This run uses the ASAP7 PDK with modified .lib files. The gates' delay, capacitance and power values were changed, so the results differ from those of the original ASAP7. The other PDK files (.lef, .gds, wire RC) are unchanged.

## src/rtl/lsu_pkg.sv

```systemverilog
// Shared definitions for the MEM-stage load/store unit.
package lsu_pkg;

  // funct3 access-size encodings shared by loads and stores
  localparam logic [2:0] F3_B  = 3'b000;
  localparam logic [2:0] F3_H  = 3'b001;
  localparam logic [2:0] F3_W  = 3'b010;
  localparam logic [2:0] F3_BU = 3'b100;
  localparam logic [2:0] F3_HU = 3'b101;

  localparam logic [31:0] ZERO32 = 32'h0000_0000;

  typedef enum logic [1:0] {
    S_IDLE,
    S_REQ,
    S_RESP,
    S_DONE
  } lsu_state_e;

endpackage

```

## src/rtl/lsu_data_align.sv

```systemverilog
// Byte-lane steering for the LSU: store byte enables and lane replication,
// misalignment detection, and load lane select with sign/zero extension.
module lsu_data_align
  import lsu_pkg::*;
(
  input  logic [2:0]  funct3,
  input  logic [1:0]  addr_lo,
  input  logic [31:0] store_data,
  input  logic [31:0] rdata,
  output logic [3:0]  be,
  output logic [31:0] wdata,
  output logic        misaligned,
  output logic [31:0] load_data
);

  logic [7:0]  lane_byte;
  logic [15:0] lane_half;

  // Pick the addressed byte and halfword out of the returned word
  always_comb begin
    lane_byte = rdata[7:0];
    case (addr_lo)
      2'd0:    lane_byte = rdata[7:0];
      2'd1:    lane_byte = rdata[15:8];
      2'd2:    lane_byte = rdata[23:16];
      default: lane_byte = rdata[31:24];
    endcase
    lane_half = addr_lo[1] ? rdata[31:16] : rdata[15:0];
  end

  // Size-dependent enables, replication, alignment check and extension
  always_comb begin
    be         = 4'b1111;
    wdata      = store_data;
    misaligned = |addr_lo;
    load_data  = rdata;
    case (funct3)
      F3_B, F3_BU: begin
        be         = 4'b0001 << addr_lo;
        wdata      = {4{store_data[7:0]}};
        misaligned = 1'b0;
        load_data  = (funct3 == F3_B) ? {{24{lane_byte[7]}}, lane_byte}
                                      : {24'h000000, lane_byte};
      end
      F3_H, F3_HU: begin
        be         = addr_lo[1] ? 4'b1100 : 4'b0011;
        wdata      = {2{store_data[15:0]}};
        misaligned = addr_lo[0];
        load_data  = (funct3 == F3_H) ? {{16{lane_half[15]}}, lane_half}
                                      : {16'h0000, lane_half};
      end
      default: begin
        be         = 4'b1111;
        wdata      = store_data;
        misaligned = |addr_lo;
        load_data  = rdata;
      end
    endcase
  end

endmodule

```

## src/rtl/mem_stage_lsu.sv

```systemverilog
// MEM-stage load/store unit: drives a single-outstanding req/gnt/rvalid
// data bus and produces the MEM/WB slot, bubbling it while stalled.
module mem_stage_lsu #(
  parameter int unsigned RESP_TIMEOUT = 255,
  parameter int unsigned TMO_W        = 8
) (
  input  logic        clk,
  input  logic        rst,
  input  logic        valid_in,
  input  logic [31:0] alu_result_in,
  input  logic [31:0] store_data_in,
  input  logic [4:0]  rd_in,
  input  logic        wb_reg_file_in,
  input  logic        memtoreg_in,
  input  logic        mem_read_in,
  input  logic        mem_write_in,
  input  logic [2:0]  funct3_in,
  output logic        dmem_req,
  output logic        dmem_we,
  output logic [31:0] dmem_addr,
  output logic [31:0] dmem_wdata,
  output logic [3:0]  dmem_be,
  input  logic        dmem_gnt,
  input  logic        dmem_rvalid,
  input  logic [31:0] dmem_rdata,
  output logic        stall_out,
  output logic [31:0] alu_result_out,
  output logic [31:0] load_data_out,
  output logic [4:0]  rd_out,
  output logic        wb_reg_file_out,
  output logic        memtoreg_out,
  output logic        misalign_err,
  output logic        bus_err
);

  import lsu_pkg::*;

  localparam logic [TMO_W-1:0] TMO_LAST = TMO_W'(RESP_TIMEOUT - 1);

  lsu_state_e       state;
  logic [31:0]      load_buf;
  logic [TMO_W-1:0] tmo_cnt;
  logic             done_err;

  logic        is_load;
  logic        is_store;
  logic        mem_op;
  logic        misaligned;
  logic        access;
  logic        bubble;
  logic [31:0] ext_data;

  assign is_load  = valid_in & mem_read_in;
  assign is_store = valid_in & mem_write_in & ~mem_read_in;
  assign mem_op   = is_load | is_store;
  assign access   = mem_op & ~misaligned;

  lsu_data_align u_align (
    .funct3     (funct3_in),
    .addr_lo    (alu_result_in[1:0]),
    .store_data (store_data_in),
    .rdata      (dmem_rdata),
    .be         (dmem_be),
    .wdata      (dmem_wdata),
    .misaligned (misaligned),
    .load_data  (ext_data)
  );

  assign dmem_addr      = {alu_result_in[31:2], 2'b00};
  assign dmem_we        = dmem_req & is_store;
  assign alu_result_out = alu_result_in;
  assign rd_out         = rd_in;
  assign wb_reg_file_out = wb_reg_file_in & ~bubble;
  assign memtoreg_out    = memtoreg_in & ~bubble;

  // Bus request, stall and bubble decode; reset forces the idle bubble
  always_comb begin
    dmem_req      = 1'b0;
    stall_out     = 1'b0;
    bubble        = 1'b0;
    load_data_out = ZERO32;
    case (state)
      S_IDLE: begin
        if (access) begin
          dmem_req  = 1'b1;
          stall_out = is_load | ~dmem_gnt;
          bubble    = 1'b1;
        end else if (!valid_in || mem_op) begin
          bubble = 1'b1;
        end
      end
      S_REQ: begin
        dmem_req  = 1'b1;
        stall_out = is_load | ~dmem_gnt;
        bubble    = 1'b1;
      end
      S_RESP: begin
        stall_out = 1'b1;
        bubble    = 1'b1;
      end
      S_DONE: begin
        load_data_out = load_buf;
        bubble        = done_err | ~valid_in;
      end
      default: bubble = 1'b1;
    endcase
    if (rst) begin
      dmem_req      = 1'b0;
      stall_out     = 1'b0;
      bubble        = 1'b1;
      load_data_out = ZERO32;
    end
  end

  // Access FSM, response timeout, load buffer and error pulses
  always_ff @(posedge clk) begin
    if (rst) begin
      state        <= S_IDLE;
      load_buf     <= ZERO32;
      tmo_cnt      <= '0;
      done_err     <= 1'b0;
      misalign_err <= 1'b0;
      bus_err      <= 1'b0;
    end else begin
      misalign_err <= (state == S_IDLE) & mem_op & misaligned;
      bus_err      <= 1'b0;
      case (state)
        S_IDLE: begin
          if (access) begin
            if (is_load && dmem_gnt) begin
              state   <= S_RESP;
              tmo_cnt <= '0;
            end else if (!dmem_gnt) begin
              state <= S_REQ;
            end
          end
        end
        S_REQ: begin
          if (dmem_gnt) begin
            if (is_load) begin
              state   <= S_RESP;
              tmo_cnt <= '0;
            end else begin
              state <= S_IDLE;
            end
          end
        end
        S_RESP: begin
          if (dmem_rvalid) begin
            load_buf <= ext_data;
            done_err <= 1'b0;
            state    <= S_DONE;
          end else if (tmo_cnt >= TMO_LAST) begin
            load_buf <= ZERO32;
            done_err <= 1'b1;
            bus_err  <= 1'b1;
            state    <= S_DONE;
          end else if (tmo_cnt != '1) begin
            tmo_cnt <= tmo_cnt + TMO_W'(1);
          end
        end
        S_DONE: begin
          done_err <= 1'b0;
          state    <= S_IDLE;
        end
        default: state <= S_IDLE;
      endcase
    end
  end

endmodule

```

## config.mk

```make
export PLATFORM = asap7
export DESIGN_NAME = mem_stage_lsu
export DESIGN_NICKNAME = d
export VERILOG_FILES = /design/src/rtl/lsu_pkg.sv /design/src/rtl/lsu_data_align.sv /design/src/rtl/mem_stage_lsu.sv
export SDC_FILE = /design/constraint.sdc
export NUM_CORES = 1
export LEC_CHECK = 0
export BUFFER_PORTS_ARGS = -buffer_cell BUFx2_ASAP7_75t_R
export CAP_MARGIN = 20
export CORE_ASPECT_RATIO = 1.75
export CORE_MARGIN = 1
export CORE_UTILIZATION = 47
export CORNER = TC
export DETAILED_ROUTE_END_ITERATION = 7
export PLACE_DENSITY = 0.9
export SLEW_MARGIN = 20
export SYNTH_ARGS = -nofsm -noshare
export SYNTH_HDL_FRONTEND = slang
export SYNTH_SLANG_ARGS = --single-unit
export TC_NLDM_LIB_FILES = /design/modified/asap7sc7p5t_AO_RVT_TT_nldm_211120.lib /design/modified/asap7sc7p5t_INVBUF_RVT_TT_nldm_220122.lib /design/modified/asap7sc7p5t_OA_RVT_TT_nldm_211120.lib /design/modified/asap7sc7p5t_SIMPLE_RVT_TT_nldm_211120.lib /design/modified/asap7sc7p5t_SEQ_RVT_TT_nldm_220123.lib
```

## constraint.sdc

```tcl
# times in ps, capacitances in fF
create_clock -name clk -period 560 [get_ports clk]
set_input_delay 112 -clock clk [delete_from_list [all_inputs] [get_ports clk]]
set_output_delay 112 -clock clk [all_outputs]
set_load 3 [all_outputs]
```

## asap7_excerpts/config.mk

```make
# Some lines of asap7/config.mk
# The design's config.mk overrides what is set with ?=.
export DONT_USE_CELLS          = *x1p*_ASAP7* *xp*_ASAP7*
export DONT_USE_CELLS          += SDF* ICG*
export IO_PLACER_H             ?= M4
export IO_PLACER_V             ?= M5
export MIN_ROUTING_LAYER       ?= M2
export MIN_CLK_ROUTING_LAYER   ?= M4
export MAX_ROUTING_LAYER       ?= M7
```

## asap7_excerpts/tech.lef

```lef
# Some lines of asap7/lef/asap7_tech_1x_201209.lef
LAYER M2
  TYPE ROUTING ;
  DIRECTION HORIZONTAL ;
  WIDTH 0.018 ;
  PITCH 0.045 0.036 ;
END M2
LAYER M3
  TYPE ROUTING ;
  DIRECTION VERTICAL ;
  PITCH 0.036 ;
  WIDTH 0.018 ;
END M3
LAYER M4
  TYPE ROUTING ;
  DIRECTION HORIZONTAL ;
  PITCH 0.048 ;
  WIDTH 0.024 ;
END M4
LAYER M5
  TYPE ROUTING ;
  DIRECTION VERTICAL ;
  PITCH 0.048 ;
  WIDTH 0.024 ;
END M5
LAYER M6
  TYPE ROUTING ;
  DIRECTION HORIZONTAL ;
  PITCH 0.064 ;
  WIDTH 0.032 ;
END M6
LAYER M7
  TYPE ROUTING ;
  DIRECTION VERTICAL ;
  PITCH 0.064 ;
  WIDTH 0.032 ;
  TYPE ROUTING ;
  DIRECTION VERTICAL ;
END M7
# Some lines of asap7/lef/asap7sc7p5t_28_R_1x_220121a.lef
SITE asap7sc7p5t
  CLASS CORE ;
  SIZE 0.054 BY 0.270 ;
END asap7sc7p5t
```

## asap7_excerpts/setRC.tcl

```tcl
# Some lines of asap7/setRC.tcl
# Resistance in kohm and capacitance in fF, per um of wire. Final timing uses extracted values instead.
set_layer_rc -layer M2 -resistance 4.62311E-02 -capacitance 1.84542E-01
set_layer_rc -layer M3 -resistance 3.63251E-02 -capacitance 1.53955E-01
set_layer_rc -layer M4 -resistance 2.03083E-02 -capacitance 1.89434E-01
set_layer_rc -layer M5 -resistance 1.93005E-02 -capacitance 1.71593E-01
set_layer_rc -layer M6 -resistance 1.18619E-02 -capacitance 1.76146E-01
set_layer_rc -layer M7 -resistance 1.25311E-02 -capacitance 1.47030E-01
set_wire_rc -signal -resistance 3.23151E-02 -capacitance 1.73323E-01
set_wire_rc -clock -resistance 5.13971E-02 -capacitance 1.44549E-01
```

## asap7_excerpts/modified/cells.lib

```liberty
/* modified .lib: these are not the original PDK's values */
/* An excerpt, not the whole library; the values are the modified ones that the flow read. It holds,
   for a selection of cell families, the type with the most total area after synthesis of run 1. It
   also covers part of the worst setup path after synthesis of run 1. Some of that path's arcs have
   their delay table, with only the index points near the path's slews and loads. The other tables
   are samples, cut to their first index points. All files have the units and conditions of the
   first. Other cells, attributes and tables are omitted. */
/* /design/modified/asap7sc7p5t_AO_RVT_TT_nldm_211120.lib (modified) */
library (asap7sc7p5t_AO_RVT_TT_nldm_211120) {
  delay_model : table_lookup;
  capacitive_load_unit (1,ff);
  leakage_power_unit : "1pW";
  time_unit : "1ps";
  voltage_unit : "1V";
  input_threshold_pct_fall : 50;
  input_threshold_pct_rise : 50;
  nom_voltage : 0.7;
  output_threshold_pct_fall : 50;
  output_threshold_pct_rise : 50;
  slew_lower_threshold_pct_fall : 10;
  slew_lower_threshold_pct_rise : 10;
  slew_upper_threshold_pct_fall : 90;
  slew_upper_threshold_pct_rise : 90;
  lu_table_template (delay_template_7x7_x1) {
    variable_1 : input_net_transition;
    variable_2 : total_output_net_capacitance;
  }
  cell (AO21x1_ASAP7_75t_R) {
    area : 0.08748;
    leakage_power () {
      value : 67.9465;
    }
    pin (Y) {
      direction : output;
      function : "(A1 * A2) + (B)";
      max_capacitance : 46.08;
    }
    pin (A1) {
      direction : input;
      capacitance : 0.650549;
    }
    pin (A2) {
      direction : input;
      capacitance : 0.666923;
    }
    pin (B) {
      direction : input;
      capacitance : 0.667762;
    }
  }
  cell (AOI21x1_ASAP7_75t_R) {
    area : 0.11664;
    pin (Y) {
      direction : output;
      function : "(!A1 * !B) + (!A2 * !B)";
      max_capacitance : 23.04;
      timing () {
        related_pin : "A2";
        timing_sense : negative_unate;
        timing_type : combinational;
        cell_fall (delay_template_7x7_x1) {
          index_1 ("40, 80");
          index_2 ("0.36, 0.72, 1.44");
          values ( \
            "18.8824, 21.3764, 25.8403", \
            "24.089, 27.366, 33.2491" \
          );
        }
      }
    }
    pin (A1) {
      direction : input;
      capacitance : 1.30165;
    }
    pin (A2) {
      direction : input;
      capacitance : 1.12705;
    }
    pin (B) {
      direction : input;
      capacitance : 1.32721;
    }
  }
}
/* /design/modified/asap7sc7p5t_INVBUF_RVT_TT_nldm_220122.lib (modified) */
library (asap7sc7p5t_INVBUF_RVT_TT_nldm_211120) {
  lu_table_template (delay_template_7x7_x1) {
    variable_1 : input_net_transition;
    variable_2 : total_output_net_capacitance;
  }
  power_lut_template (power_template_7x7_x1) {
    variable_1 : input_transition_time;
    variable_2 : total_output_net_capacitance;
  }
  cell (BUFx2_ASAP7_75t_R) {
    area : 0.0729;
    leakage_power () {
      value : 120.055;
    }
    pin (Y) {
      direction : output;
      function : "A";
      max_capacitance : 92.16;
      timing () {
        related_pin : "A";
        timing_sense : positive_unate;
        timing_type : combinational;
        cell_rise (delay_template_7x7_x1) {
          index_1 ("5, 10");
          index_2 ("5.76, 11.52");
          values ( \
            "35.3002, 50.6968", \
            "37.7466, 53.0516" \
          );
        }
        cell_fall (delay_template_7x7_x1) {
          index_1 ("5, 10");
          index_2 ("2.88, 5.76");
          values ( \
            "28.6185, 35.6181", \
            "30.8889, 37.8892" \
          );
        }
      }
      internal_power () {
        related_pin : "A";
        rise_power (power_template_7x7_x1) {
          index_1 ("5, 10, 20");
          index_2 ("1.44, 2.88, 5.76");
          values ( \
            "0.149462, 0.156609, 0.163064", \
            "0.146327, 0.152881, 0.16019", \
            "0.139802, 0.143986, 0.148679" \
          );
        }
      }
    }
    pin (A) {
      direction : input;
      capacitance : 0.673192;
    }
  }
  cell (INVx1_ASAP7_75t_R) {
    area : 0.04374;
    leakage_power () {
      value : 23.533;
    }
    pin (Y) {
      direction : output;
      function : "!A";
      max_capacitance : 46.08;
      timing () {
        related_pin : "A";
        timing_sense : negative_unate;
        timing_type : combinational;
        cell_rise (delay_template_7x7_x1) {
          index_1 ("5, 10");
          index_2 ("0.72, 1.44, 2.88");
          values ( \
            "9.18651, 13.0889, 20.7154", \
            "11.5701, 15.4491, 23.0262" \
          );
        }
      }
    }
    pin (A) {
      direction : input;
      capacitance : 0.812106;
    }
  }
}
/* /design/modified/asap7sc7p5t_OA_RVT_TT_nldm_211120.lib (modified) */
library (asap7sc7p5t_OA_RVT_TT_nldm_211120) {
  lu_table_template (delay_template_7x7_x1) {
    variable_1 : input_net_transition;
    variable_2 : total_output_net_capacitance;
  }
  power_lut_template (power_template_7x7_x1) {
    variable_1 : input_transition_time;
    variable_2 : total_output_net_capacitance;
  }
  cell (OA21x2_ASAP7_75t_R) {
    area : 0.10206;
    leakage_power () {
      value : 172.487;
    }
    pin (Y) {
      direction : output;
      function : "(A1 * B) + (A2 * B)";
      max_capacitance : 92.16;
      timing () {
        related_pin : "A1";
        timing_sense : positive_unate;
        timing_type : combinational;
        cell_rise (delay_template_7x7_x1) {
          index_1 ("5, 10");
          index_2 ("1.44, 2.88, 5.76");
          values ( \
            "21.0349, 24.7127, 31.0961", \
            "22.5516, 26.2269, 32.6024" \
          );
        }
      }
      internal_power () {
        related_pin : "B";
        when : "(!A1 * A2)";
        rise_power (power_template_7x7_x1) {
          index_1 ("5, 10, 20");
          index_2 ("1.44, 2.88");
          values ( \
            "0.166483, 0.174528", \
            "0.162934, 0.170736", \
            "0.158923, 0.162535" \
          );
        }
      }
    }
    pin (A1) {
      direction : input;
      capacitance : 0.54359;
    }
    pin (A2) {
      direction : input;
      capacitance : 0.573193;
    }
    pin (B) {
      direction : input;
      capacitance : 0.561201;
    }
  }
}
/* /design/modified/asap7sc7p5t_SIMPLE_RVT_TT_nldm_211120.lib (modified) */
library (asap7sc7p5t_SIMPLE_RVT_TT_nldm_211120) {
  lu_table_template (delay_template_7x7_x1) {
    variable_1 : input_net_transition;
    variable_2 : total_output_net_capacitance;
  }
  cell (AND2x2_ASAP7_75t_R) {
    area : 0.08748;
    leakage_power () {
      value : 73.3951;
    }
    pin (Y) {
      direction : output;
      function : "(A * B)";
      max_capacitance : 92.16;
    }
    pin (A) {
      direction : input;
      capacitance : 0.45916;
    }
    pin (B) {
      direction : input;
      capacitance : 0.500006;
    }
  }
  cell (AND3x1_ASAP7_75t_R) {
    area : 0.08748;
    pin (Y) {
      direction : output;
      function : "(A * B * C)";
      max_capacitance : 46.08;
      timing () {
        related_pin : "C";
        timing_sense : positive_unate;
        timing_type : combinational;
        cell_fall (delay_template_7x7_x1) {
          index_1 ("10, 20");
          index_2 ("0.72, 1.44");
          values ( \
            "17.401, 20.1463", \
            "20.9019, 23.6392" \
          );
        }
      }
    }
    pin (A) {
      direction : input;
      capacitance : 0.560267;
    }
    pin (B) {
      direction : input;
      capacitance : 0.525364;
    }
    pin (C) {
      direction : input;
      capacitance : 0.524675;
    }
  }
  cell (NAND2x1_ASAP7_75t_R) {
    area : 0.08748;
    leakage_power () {
      value : 54.7413;
    }
    pin (Y) {
      direction : output;
      function : "(!A) + (!B)";
      max_capacitance : 46.08;
      timing () {
        related_pin : "A";
        timing_sense : negative_unate;
        timing_type : combinational;
        cell_rise (delay_template_7x7_x1) {
          index_1 ("5, 10, 20");
          index_2 ("0.72, 1.44, 2.88");
          values ( \
            "17.0184, 21.8797, 31.3614", \
            "19.8317, 24.8526, 34.3026", \
            "25.8311, 30.7574, 40.3245" \
          );
        }
      }
    }
    pin (A) {
      direction : input;
      capacitance : 1.15851;
    }
    pin (B) {
      direction : input;
      capacitance : 1.15869;
    }
  }
  cell (NOR2x1_ASAP7_75t_R) {
    area : 0.08748;
    leakage_power () {
      value : 36.1076;
    }
    pin (Y) {
      direction : output;
      function : "(!A * !B)";
      max_capacitance : 46.08;
      timing () {
        related_pin : "A";
        timing_sense : negative_unate;
        timing_type : combinational;
        cell_rise (delay_template_7x7_x1) {
          index_1 ("5, 10, 20");
          index_2 ("0.72, 1.44, 2.88");
          values ( \
            "11.965, 15.582, 22.7076", \
            "13.9035, 17.549, 24.7116", \
            "16.9811, 21.0377, 28.2387" \
          );
        }
      }
    }
    pin (A) {
      direction : input;
      capacitance : 0.981333;
    }
    pin (B) {
      direction : input;
      capacitance : 0.996836;
    }
  }
  cell (OR3x1_ASAP7_75t_R) {
    area : 0.08748;
    leakage_power () {
      value : 51.369;
    }
    pin (Y) {
      direction : output;
      function : "(A) + (B) + (C)";
      max_capacitance : 46.08;
      timing () {
        related_pin : "A";
        timing_sense : positive_unate;
        timing_type : combinational;
        cell_rise (delay_template_7x7_x1) {
          index_1 ("5, 10");
          index_2 ("0.72, 1.44, 2.88");
          values ( \
            "23.6824, 29.1297, 39.4816", \
            "26.6651, 32.1021, 42.4704" \
          );
        }
      }
    }
    pin (A) {
      direction : input;
      capacitance : 0.621084;
    }
    pin (B) {
      direction : input;
      capacitance : 0.580715;
    }
    pin (C) {
      direction : input;
      capacitance : 0.581015;
    }
  }
  cell (TIELOx1_ASAP7_75t_R) {
    area : 0.04374;
    leakage_power () {
      value : 1.52314;
    }
    pin (L) {
      direction : output;
      function : "0";
    }
  }
}
/* /design/modified/asap7sc7p5t_SEQ_RVT_TT_nldm_220123.lib (modified) */
library (asap7sc7p5t_SEQ_RVT_TT_nldm_220123) {
  lu_table_template (delay_template_7x7) {
    variable_1 : input_net_transition;
    variable_2 : total_output_net_capacitance;
  }
  power_lut_template (passive_power_template_7x1) {
    variable_1 : input_transition_time;
  }
  cell (DFFHQNx1_ASAP7_75t_R) {
    area : 0.2916;
    leakage_power () {
      value : 151.626;
    }
    pin (QN) {
      direction : output;
      function : "IQN";
      max_capacitance : 46.08;
      timing () {
        related_pin : "CLK";
        timing_sense : non_unate;
        timing_type : rising_edge;
        cell_rise (delay_template_7x7) {
          index_1 ("5, 10, 20");
          index_2 ("0.72, 1.44, 2.88");
          values ( \
            "61.4201, 67.8036, 78.2003", \
            "63.6808, 70.0715, 80.4704", \
            "67.9492, 74.3417, 84.7394" \
          );
        }
      }
    }
    pin (CLK) {
      direction : input;
      capacitance : 0.640894;
      internal_power () {
        when : "(!D * !QN)";
        fall_power (passive_power_template_7x1) {
          index_1 ("5, 10");
          values ( \
            "0.545145, 0.541885" \
          );
        }
      }
    }
    pin (D) {
      direction : input;
      capacitance : 0.75441;
    }
    ff (IQN,IQNN) {
      clocked_on : "CLK";
      next_state : "!D";
    }
  }
}
```

# results with the modified .lib
**Use of the excerpt's cells after synthesis of run 1**

Cells by type:

| cell type | number | area (µm²) |
|---|---|---|
| DFFHQNx1 | 45 | 13.122 |
| BUFx2 | 109 | 7.946 |
| OA21x2 | 64 | 6.532 |
| AO21x1 | 49 | 4.287 |
| AND2x2 | 45 | 3.937 |
| NOR2x1 | 44 | 3.849 |
| NAND2x1 | 27 | 2.362 |
| OR3x1 | 17 | 1.487 |
| INVx1 | 30 | 1.312 |
| AND3x1 | 9 | 0.787 |
| AOI21x1 | 4 | 0.467 |
| TIELOx1 | 1 | 0.044 |
| other types (19) | 83 | 11.212 |
| total | 527 | 57.343 |

**Slew, load and delay along the worst setup path after synthesis of run 1**

No wires, ideal clock.

- Path kind: input-to-output
- Input arrival: 112.0 ps

Arc by arc:

| cell type | timing arc | transitions | input slew (ps) | output load (fF) | cell delay (ps) |
|---|---|---|---|---|---|
| BUFx2 | A->Y | rise->rise | 0.0 | 6.91 | 36.0 |
| AOI21x1 | A2->Y | rise->fall | 45.0 | 0.67 | 21.8 |
| AO21x1 | B->Y | fall->fall | 25.6 | 2.06 | 48.0 |
| AO21x1 | A1->Y | fall->fall | 28.7 | 0.51 | 39.9 |
| AND3x1 | C->Y | fall->fall | 15.0 | 0.67 | 19.0 |
| BUFx2 | A->Y | fall->fall | 8.9 | 4.17 | 33.5 |
| AO21x1 | A1->Y | fall->fall | 24.6 | 3.00 | 53.0 |

- Arrival: 363.1 ps
- Data required time: 448.0 ps
- Slack: 84.9 ps

# results with the modified .lib
==> metrics.md, run 1 <==
| Metric | Value |
|---|---|
| FP Rows | 53 |
| Rel. slew slack | 30.3% |
| Final hold vios | 0 |
| Routability-driven placement congestion ratio | 0.624 |
| I/O Pins | 257 |
| Period minus WS final | 536 ps |
| WP data required | 448 ps |
| # DRC | 0 |
| CTS tree | done |
| Unrepaired setup endpoints after global routing | no |
| Final Cycle Share | 95.7% |
| Skew-Pair Late Insertion Delay | 85 ps |
| Synth top area share | 22.9% |
| Total power | 0.213 mW |
| Sink Count | 45 |
| GRT Total Usage | 9.97% |
| Post-synth ARST share | 0% |
| Top cell type by total area after synthesis | DFFHQNx1 |
| Routed WL | 1.46 mm |
| Power Dens Cells | 3270 nW/um^2 |
| CP max FO | 32 |
| Share of layout cells above drive strength 1 | 50.5% |
| IO Port Bufs | 154 |
| Die area | 172 sq um |
| Worst Tran Pin Value | 223 ps |
| XOR/XNOR share of the synthesized area | 0% |
| Fmax | 1.87 GHz |
| DRT iter0 DRCs | 150 |
| Vias per cell | 6.90 |
| Synth top area cells | DFFHQNx1 23%, BUFx2 14%, OA21x2 11% |
| Count of hold buffers inserted by post-cts repair | 0 |
| Synth-to-Final Area Change | 13.5% |
| Total CTS buffers | 5 |
| Diodes inserted | 0 |
| Synthesized area | 57.3 sq um |
| Die W | 10.3 um |
| Via count | 4786 |
| Flip-flop and latch count after synthesis | 45 |
| Largest net degree at the start of global routing | 42 |
| Setup TNS | 0 ps |
| Synth cell types | 31 |
| Vias in the first global route | 4548 |
| Leakage | 41.9 nW |
| Starting Density | 48.2% |
| H-Tree Depth | 2 |
| Final setup violation count | 0 |
| Clock root cell | BUFx4 |
| Final Util | 54.7% |
| GR Overflow Total | 0 |
| M3 Wirelength | 727 um |
| Hold/Removal Path Class | primary input to flip-flop |
| Fin area | 65.1 sq um |
| Simple-Gate Fraction of Synth Area | 24.5% |
| Crit end category | primary output |
| DP Area | 64.2 sq um |
| Post-synthesis sequential area ratio | 22.9% |
| Core Area | 119 sq um |
| Final Slew Violations | 0 |
| Deepest clock path buffer count | 2 |
| Worst vdd ir | 1260 uV |
| Synth Warn # | 1 |
| Most used DFF post-synth | DFFHQNx1 |
| Main combinational cell family by area after synthesis | compound AO/OA/AOI/OAI gates |
| DRT Pass-1 Iters | 5 |
| WL M2 | 434 um |
| Worst Path Arrival | 424 ps |
| Dpl hpwl | 1.20 mm |
| CP Class | flip-flop to primary output |
| Reg clk slew, reported paths | 44 ps |
| Die Y-Extent | 16.6 um |
| First-pass GRT wire length | 2.24 mm |
| Status | complete, no violations |
| Count leader, synth | BUFx2 |
| DR WL/cell | 2.10 um |
| M4 wire len | 209 um |
| Setup crit start kind | flip-flop |
| Avg Synthesized Cell Area | 0.109 sq um |
| Commonest cells in the netlist | 109 x BUFx2, 64 x OA21x2, 49 x AO21x1 |
| Compound-Gate Fraction of Synth Area | 35.6% |
| Layout Skew | 7.58 ps |
| Adder-Cell Fraction of Synth Area | 0% |
| Cells after Synth | 527 |
| Final #Nets | 700 |
| DRT antenna net count | 0 |
| MaxCap Viol Count | 0 |
## state kept, by name, indices dropped and copies added, names as in the netlist
register      cells
misalign_err      1
bus_err           1
load_buf         32
tmo_cnt           8
done_err          1
state             2
## final cells by class
class,count,area (sq um)
multi-input cells,339,34.4
tie cells,2,0.0875
clock buffers,6,0.627
fillers,637,53.9
clock inverters,2,0.160
inverters,31,1.40
well taps,106,3.09
repair buffers,163,12.1
flip-flops and latches,45,13.2
## timing repair
item,CTS,global route
resized for setup,2,1
setup endpoints to repair,1,19
setup buffers,0,1
pin swaps,1,1
## metrics by stage
| stage | std cells | hold WS [ps] | worst slack, ps |
|---|---|---|---|
| final | 694 | 50.1 | 24.2 |
| after global routing | 694 | 48.7 | 5.61 |
| after CTS | 693 | 48.6 | 8.21 |
| after detailed placement | 685 | 74.7 | 41.4 |
| after global placement | 685 | 73.8 | 48.1 |
| after floorplan | 528 | 72.3 | 84.9 |
## cell families after synthesis
kind of cell	Yosys count
AO/OA/AOI/OAI	181
buffers and inverters	142
AND/OR/NAND/NOR	158
other	1
flip-flops	45
## worst paths after layout
check / from / end / slack, ps / cells after the start
max: state[1]$_SDFFE_PP0P_ / load_data_out[29] / 24 / 4
min reg2reg: tmo_cnt[5]$_SDFFE_PP0P_ / tmo_cnt[5]$_SDFFE_PP0P_ / 73 / 1
max reg2reg: tmo_cnt[3]$_SDFFE_PP0P_ / load_buf[7]$_SDFFE_PP0P_ / 90 / 5
min: rst / tmo_cnt[0]$_SDFFE_PP0P_ / 50 / 2
## layer usage
| layer | vias up | share of wire, % | GRT usage [%] |
|---|---|---|---|
| M3 | 372 | 50 | 21.1 |
| M7 | - | 0 | 0 |
| M4 | 123 | 14 | 5.90 |
| M1 | 1859 | - | - |
| M6 | 0 | 0.48 | 0.591 |
| M2 | 2394 | 30 | 17.6 |
| M5 | 38 | 5.6 | 3.55 |
## critical path, cell delays in order (launching register included)
cell,delay (ps)
DFFHQNx2,119
OR3x1,87
BUFx6f,60
NOR2x1,27
BUFx2,40
## where the power goes
part	switching (mW)	internal (mW)	total [mW]
Combinational	0.0366	0.0257	0.0624
Sequential	0.000691	0.0902	0.0909
Clock	0.0409	0.0184	0.0593
## cell usage in the layout (no fill, tap or decap), types with 2 or more instances in the layout
cell type and count:
BUFx4 5, OR4x1 4, BUFx3 7, AOI211x1 17, OA21x2 64, BUFx2 154
OR2x2 7, TIELOx1 2, AO32x1 16, INVx1 30, DFFHQNx2 2, NAND2x1 27
OR3x1 16, NOR2x1 44, OAI21x1 8, BUFx6f 2, AO22x1 8, DFFHQNx1 43
INVx4 2, AND3x1 9, AND4x1 3, AND2x2 45, AO21x1 49, AO221x1 9
AOI21x1 4
Note: power is estimated with default switching activity, not from simulation.
==> run 2: changes to the inputs <==
- CORE_UTILIZATION: 47 -> 50
- PLACE_DENSITY: 0.9 -> 0.95
- clock period: 560 -> 672 ps (I/O delays scaled with it)
# results with the modified .lib
==> run 2 against run 1 <==
Against the previous run: first-iteration DRC count up 2.7%; largest cell class unchanged; critical path type unchanged; register-to-register slack better by 110 ps; power down 17%; wire length rose by 0.55%.
==> metrics.md, run 2 (synthesized netlist as in run 1, its figures left out) <==
| Metric | Value |
|---|---|
| Max reg flops | 32 |
| Routed WL | 1.47 mm |
| Fmax | 1.61 GHz |
| I/O Pins | 257 |
| Synth-to-Final Area Change | 13.0% |
| IO Port Bufs | 154 |
| Top delay family on crit path | buffers and inverters |
| Largest regs | load_buf (32), tmo_cnt (8), state (2) |
| Period minus WS final | 622 ps |
| Power Dens Cells | 2730 nW/um^2 |
| Starting Density | 50.8% |
| Most frequent cells in the layout | 155 x BUFx2, 64 x OA21x2, 49 x AO21x1 |
| CTS tree | done |
| Count of hold buffers inserted by post-cts repair | 0 |
| Slowest CP cell | OR3x1 |
| Share of layout cells above drive strength 1 | 49.9% |
| WL M2 | 408 um |
| Final #Nets | 699 |
| DRT Pass-1 Iters | 4 |
| Final Cycle Share | 92.6% |
| DRT iter0 DRCs | 154 |
| First-pass GRT wire length | 2.23 mm |
| Largest net degree at the start of global routing | 42 |
| Cts repair resizes | 0 |
| Worst setup margin | 49.6 ps |
| Int Power | 0.111 mW |
| Final Slew Violations | 0 |
| R2R depth | 5 |
| Vias per cell | 7.10 |
| Fin area | 64.8 sq um |
| Psw | 0.0656 mW |
| Most flops, register | load_buf |
| Crit end category | primary output |
| Setup crit start kind | flip-flop |
| Hold Path Depth | 1 |
| Top layer in use | M6 |
| WP data required | 538 ps |
| Routability-driven placement congestion ratio | 0.592 |
| Setup TNS | 0 ps |
| Status | complete, no violations |
| Die W | 10.1 um |
| CP cell instances | INVx1 > OR3x1 > INVx1 > AO21x1 > BUFx2 |
| CP Class | flip-flop to primary output |
| Leakage | 41.5 nW |
| Final setup violation count | 0 |
| Combinational share of power | 29.4% |
| Switching Fraction | 37.1% |
| Die Y-Extent | 16.2 um |
| M3 Wirelength | 757 um |
| M4 wire len | 205 um |
| Layout Skew | 8.04 ps |
| CP max FO | 9 |
| Rel. slew slack | 31.8% |
| Max stage delay on crit path | 116 ps |
| DR WL/cell | 2.12 um |
| # DRC | 0 |
| Crit path depth | 5 |
| GRT Total Usage | 10.6% |
| Diodes inserted | 0 |
| Via count | 4903 |
| DRT antenna net count | 0 |
| H-Tree Depth | 2 |
| Skew-Pair Late Insertion Delay | 85 ps |
| Dpl hpwl | 1.21 mm |
| Clock Power Share | 27.7% |
| MaxCap Viol Count | 0 |
| GR Overflow Total | 0 |
| Core Area | 113 sq um |
| FP Rows | 52 |
| Vias in the first global route | 4722 |
| Post-CTS setup buffers | 0 |
| Worst Path Arrival | 488 ps |
| Sink Count | 45 |
| Sequential Power Share | 42.9% |
| Die area | 163 sq um |
| Worst Tran Pin Value | 218 ps |
| Final hold vios | 0 |
| Total CTS buffers | 5 |
| Clock root cell | BUFx4 |
| Hold/Removal Path Class | flip-flop to flip-flop |
| Most used cell, CP | INVx1 |
| Pre-CTS setup slack | 105 ps |
| Worst vdd ir | 1180 uV |
| Buf/Inv on CP | 3 |
| Most common cell after layout, fill and taps aside | BUFx2 |
| Deepest clock path buffer count | 2 |
| DP Area | 64.0 sq um |
| Unrepaired setup endpoints after global routing | no |
| Reg clk slew, reported paths | 44 ps |
==> run 2: through the flow <==
step	total power, mW	util, %	std cells	hold slack, ps
2_1_floorplan	0.125	-	528	72.3
3_3_place_gp	0.130	56.7	683	74.0
3_5_place_dp	0.131	56.7	683	75.8
4_1_cts	0.176	57.4	691	74.1
5_1_grt	0.180	57.4	691	77.0
6_report	0.177	57.4	691	74.6
==> run 2: power by group through the flow <==
| stage | sequential [mW] | clock (mW) | combinational [mW] |
|---|---|---|---|
| 4_1_cts | 0.0758 | 0.0484 | 0.0516 |
| 2_1_floorplan | 0.0792 | 0 | 0.0463 |
| 3_5_place_dp | 0.0793 | 0 | 0.0514 |
| 3_3_place_gp | 0.0793 | 0 | 0.0506 |
| 5_1_grt | 0.0758 | 0.0507 | 0.0538 |
| 6_report | 0.0758 | 0.0490 | 0.0519 |
==> run 2: path summary, 6_finish.rpt <==
check | from | endpoint | slack (ps)
worst max-delay path | state[0]$_SDFFE_PP0P_ | stall_out | 50
worst min-delay path | tmo_cnt[5]$_SDFFE_PP0P_ | tmo_cnt[5]$_SDFFE_PP0P_ | 75
worst max register to register | state[0]$_SDFFE_PP0P_ | tmo_cnt[5]$_SDFFE_PP0P_ | 201
worst min register to register | tmo_cnt[5]$_SDFFE_PP0P_ | tmo_cnt[5]$_SDFFE_PP0P_ | 75
==> run 2: metal layers <==
| metal | track usage [%] | vias to the layer above |
|---|---|---|
| M7 | 0 | - |
| M6 | 0.725 | 0 |
| M5 | 4.07 | 31 |
| M4 | 5.39 | 145 |
| M3 | 23.3 | 402 |
| M2 | 18.3 | 2468 |
| M1 | - | 1857 |
==> run 2: area by class of cell <==
| class | instances | area [sq um] |
|---|---|---|
| inverter | 31 | 1.40 |
| clock inverter | 2 | 0.175 |
| fill | 567 | 48.2 |
| timing repair buffer | 162 | 12.0 |
| multi-input combinational | 339 | 34.4 |
| tie | 2 | 0.0875 |
| clock buffer | 6 | 0.583 |
| tap | 104 | 3.03 |
| sequential | 45 | 13.1 |
==> run 2: worst register-to-register path: cells and delay by family (launching register included) <==
kind / cells / stage delay [ps]
and+or+nand+nor: 2 / 231
DFF: 1 / 112
buffers and inverters: 1 / 64
AOI/OAI and AO/OA: 2 / 48
==> run 3: changes to the inputs <==
- PLACE_DENSITY: 0.95 -> 0.88
# results with the modified .lib
==> run 3 against run 2 <==
Against the previous run: final cell count is the same; sequential share of layout area is essentially flat; count of clock-buffer cells in the layout shrank 1; power grew 0.59%; non-clock buffer count is the same; combinational power is essentially flat; flip-flop and latch count is the same; critical path type unchanged; largest cell class unchanged.
==> metrics.md, run 3 (synthesized netlist as in run 1, its figures left out) <==
| Metric | Value |
|---|---|
| Final Util | 57.3% |
| Die Y-Extent | 16.2 um |
| Period minus WS final | 623 ps |
| CP max FO | 9 |
| Sink Count | 45 |
| # DRC | 0 |
| Rel. slew slack | 32.4% |
| Reg clk slew, reported paths | 44 ps |
| H-Tree Depth | 2 |
| Final setup violation count | 0 |
| Dpl cells | 683 |
| Die area | 163 sq um |
| Global routing usage on M2 | 18.7% |
| Post-CTS setup buffers | 0 |
| R2R depth | 5 |
| Switching Fraction | 37.8% |
| Via count | 4874 |
| Routability-driven placement congestion ratio | 0.608 |
| WP data required | 538 ps |
| Most common cell after layout, fill and taps aside | BUFx2 |
| Int Power | 0.111 mW |
| Combinational share of power | 29.0% |
| Dpl hpwl | 1.20 mm |
| Layout Skew | 7.00 ps |
| Clock root cell | BUFx4 |
| Largest net degree at the start of global routing | 42 |
| Psw | 0.0671 mW |
| Final Cycle Share | 92.7% |
| Core Area | 113 sq um |
| Final Slew Violations | 0 |
| Status | complete, no violations |
| Setup TNS | 0 ps |
| Vias in the first global route | 4697 |
| I/O Pins | 257 |
| Finished Layout Cells | 691 |
| DP Area | 64.0 sq um |
| MaxCap Viol Count | 0 |
| GRT busiest layer | M3 |
| Skew-Pair Late Insertion Delay | 86 ps |
| Fillcell total | 612 |
| M3 usage | 23.6% |
| Hold/Removal Path Class | flip-flop to flip-flop |
| IO Port Bufs | 154 |
| GR Overflow Total | 0 |
| Diodes inserted | 0 |
| Die W | 10.1 um |
| M4 Resource Use GR | 4.51% |
| Sequential Power Share | 42.6% |
| Starting Density | 50.8% |
| DRT iter0 DRCs | 130 |
| Final #Nets | 699 |
| Hold Path Depth | 1 |
| Clock Power Share | 28.3% |
| Count of hold buffers inserted by post-cts repair | 0 |
| Most flops, register | load_buf |
| CTS tree | done |
| Worst Tran Pin Value | 216 ps |
| Deepest clock path buffer count | 2 |
| Max reg flops | 32 |
| Fmax | 1.61 GHz |
| Final hold vios | 0 |
| Power Dens Cells | 2740 nW/um^2 |
| CP Class | flip-flop to primary output |
| Total CTS buffers | 5 |
| Worst vdd ir | 1120 uV |
| Vias per cell | 7.05 |
| Unrepaired setup endpoints after global routing | no |
| Cts repair resizes | 0 |
| DR WL/cell | 2.11 um |
| Setup crit start kind | flip-flop |
| First-pass GRT wire length | 2.25 mm |
| Crit end category | primary output |
| Largest regs | load_buf (32), tmo_cnt (8), state (2) |
| FP Rows | 52 |
| Most frequent cells in the layout | 154 x BUFx2, 64 x OA21x2, 49 x AO21x1 |
| Routed WL | 1.46 mm |
| DRT antenna net count | 0 |
| Worst Path Arrival | 489 ps |
| Share of layout cells above drive strength 1 | 49.9% |
| DRT Pass-1 Iters | 4 |
| GRT Total Usage | 10.7% |
| Fin area | 64.8 sq um |
| Synth-to-Final Area Change | 12.9% |
| Leakage | 41.4 nW |
==> run 3: cell count changes in the layout (fill, tap and decap cells not counted) <==
cell	change
BUFx6f	-1
BUFx2	-1
BUFx3	+1
INVx4	+1
==> run 3: path summary, 6_finish.rpt <==
| kind | from | endpoint | slack, ps |
|---|---|---|---|
| max | state[0]$_SDFFE_PP0P_ | stall_out | 49 |
| min | tmo_cnt[7]$_SDFFE_PP0P_ | tmo_cnt[7]$_SDFFE_PP0P_ | 73 |
| max reg2reg | state[0]$_SDFFE_PP0P_ | tmo_cnt[2]$_SDFFE_PP0P_ | 200 |
| min reg2reg | tmo_cnt[7]$_SDFFE_PP0P_ | tmo_cnt[7]$_SDFFE_PP0P_ | 73 |
==> run 3: layout make-up <==
type / instances / area, sq um / area share [%]
clock buffer: 5 / 0.510 / 0.788
tap: 104 / 3.03 / 4.68
timing repair buffer: 162 / 11.9 / 18.4
sequential: 45 / 13.1 / 20.3
inverter: 31 / 1.40 / 2.16
tie: 2 / 0.0875 / 0.135
clock inverter: 3 / 0.262 / 0.405
multi-input combinational: 339 / 34.4 / 53.2
==> run 3: worst max-delay path, stage by stage (launching register included) <==
cell and delay, ps:
DFFHQNx1 114, INVx1 64, OR3x1 114, INVx1 40
AO21x1 36, BUFx2 33
==> run 3: per-layer routing <==
| metal | vias up | wire length [um] |
|---|---|---|
| M6 | 0 | 4 |
| M3 | 378 | 747 |
| M2 | 2470 | 425 |
| M4 | 147 | 180 |
| M1 | 1857 | - |
| M5 | 22 | 98 |
| M7 | - | 0 |
==> run 3: per-stage QoR <==
step           hold slack [ps]  power (mW)  setup slack [ps]
2_1_floorplan             72.3       0.125               152
3_3_place_gp              73.8       0.130               108
3_5_place_dp              75.1       0.131               102
4_1_cts                   73.1       0.177              53.0
5_1_grt                   76.5       0.182              31.4
6_report                  73.3       0.178              49.0
==> run 3: power groups by stage <==
stage / registers (mW) / logic (mW) / clock network [mW]
final: 0.0758 / 0.0516 / 0.0503
after global routing: 0.0758 / 0.0537 / 0.0523
after CTS: 0.0758 / 0.0514 / 0.0501
after detailed placement: 0.0793 / 0.0512 / 0
after global placement: 0.0793 / 0.0507 / 0
after floorplan: 0.0792 / 0.0463 / 0
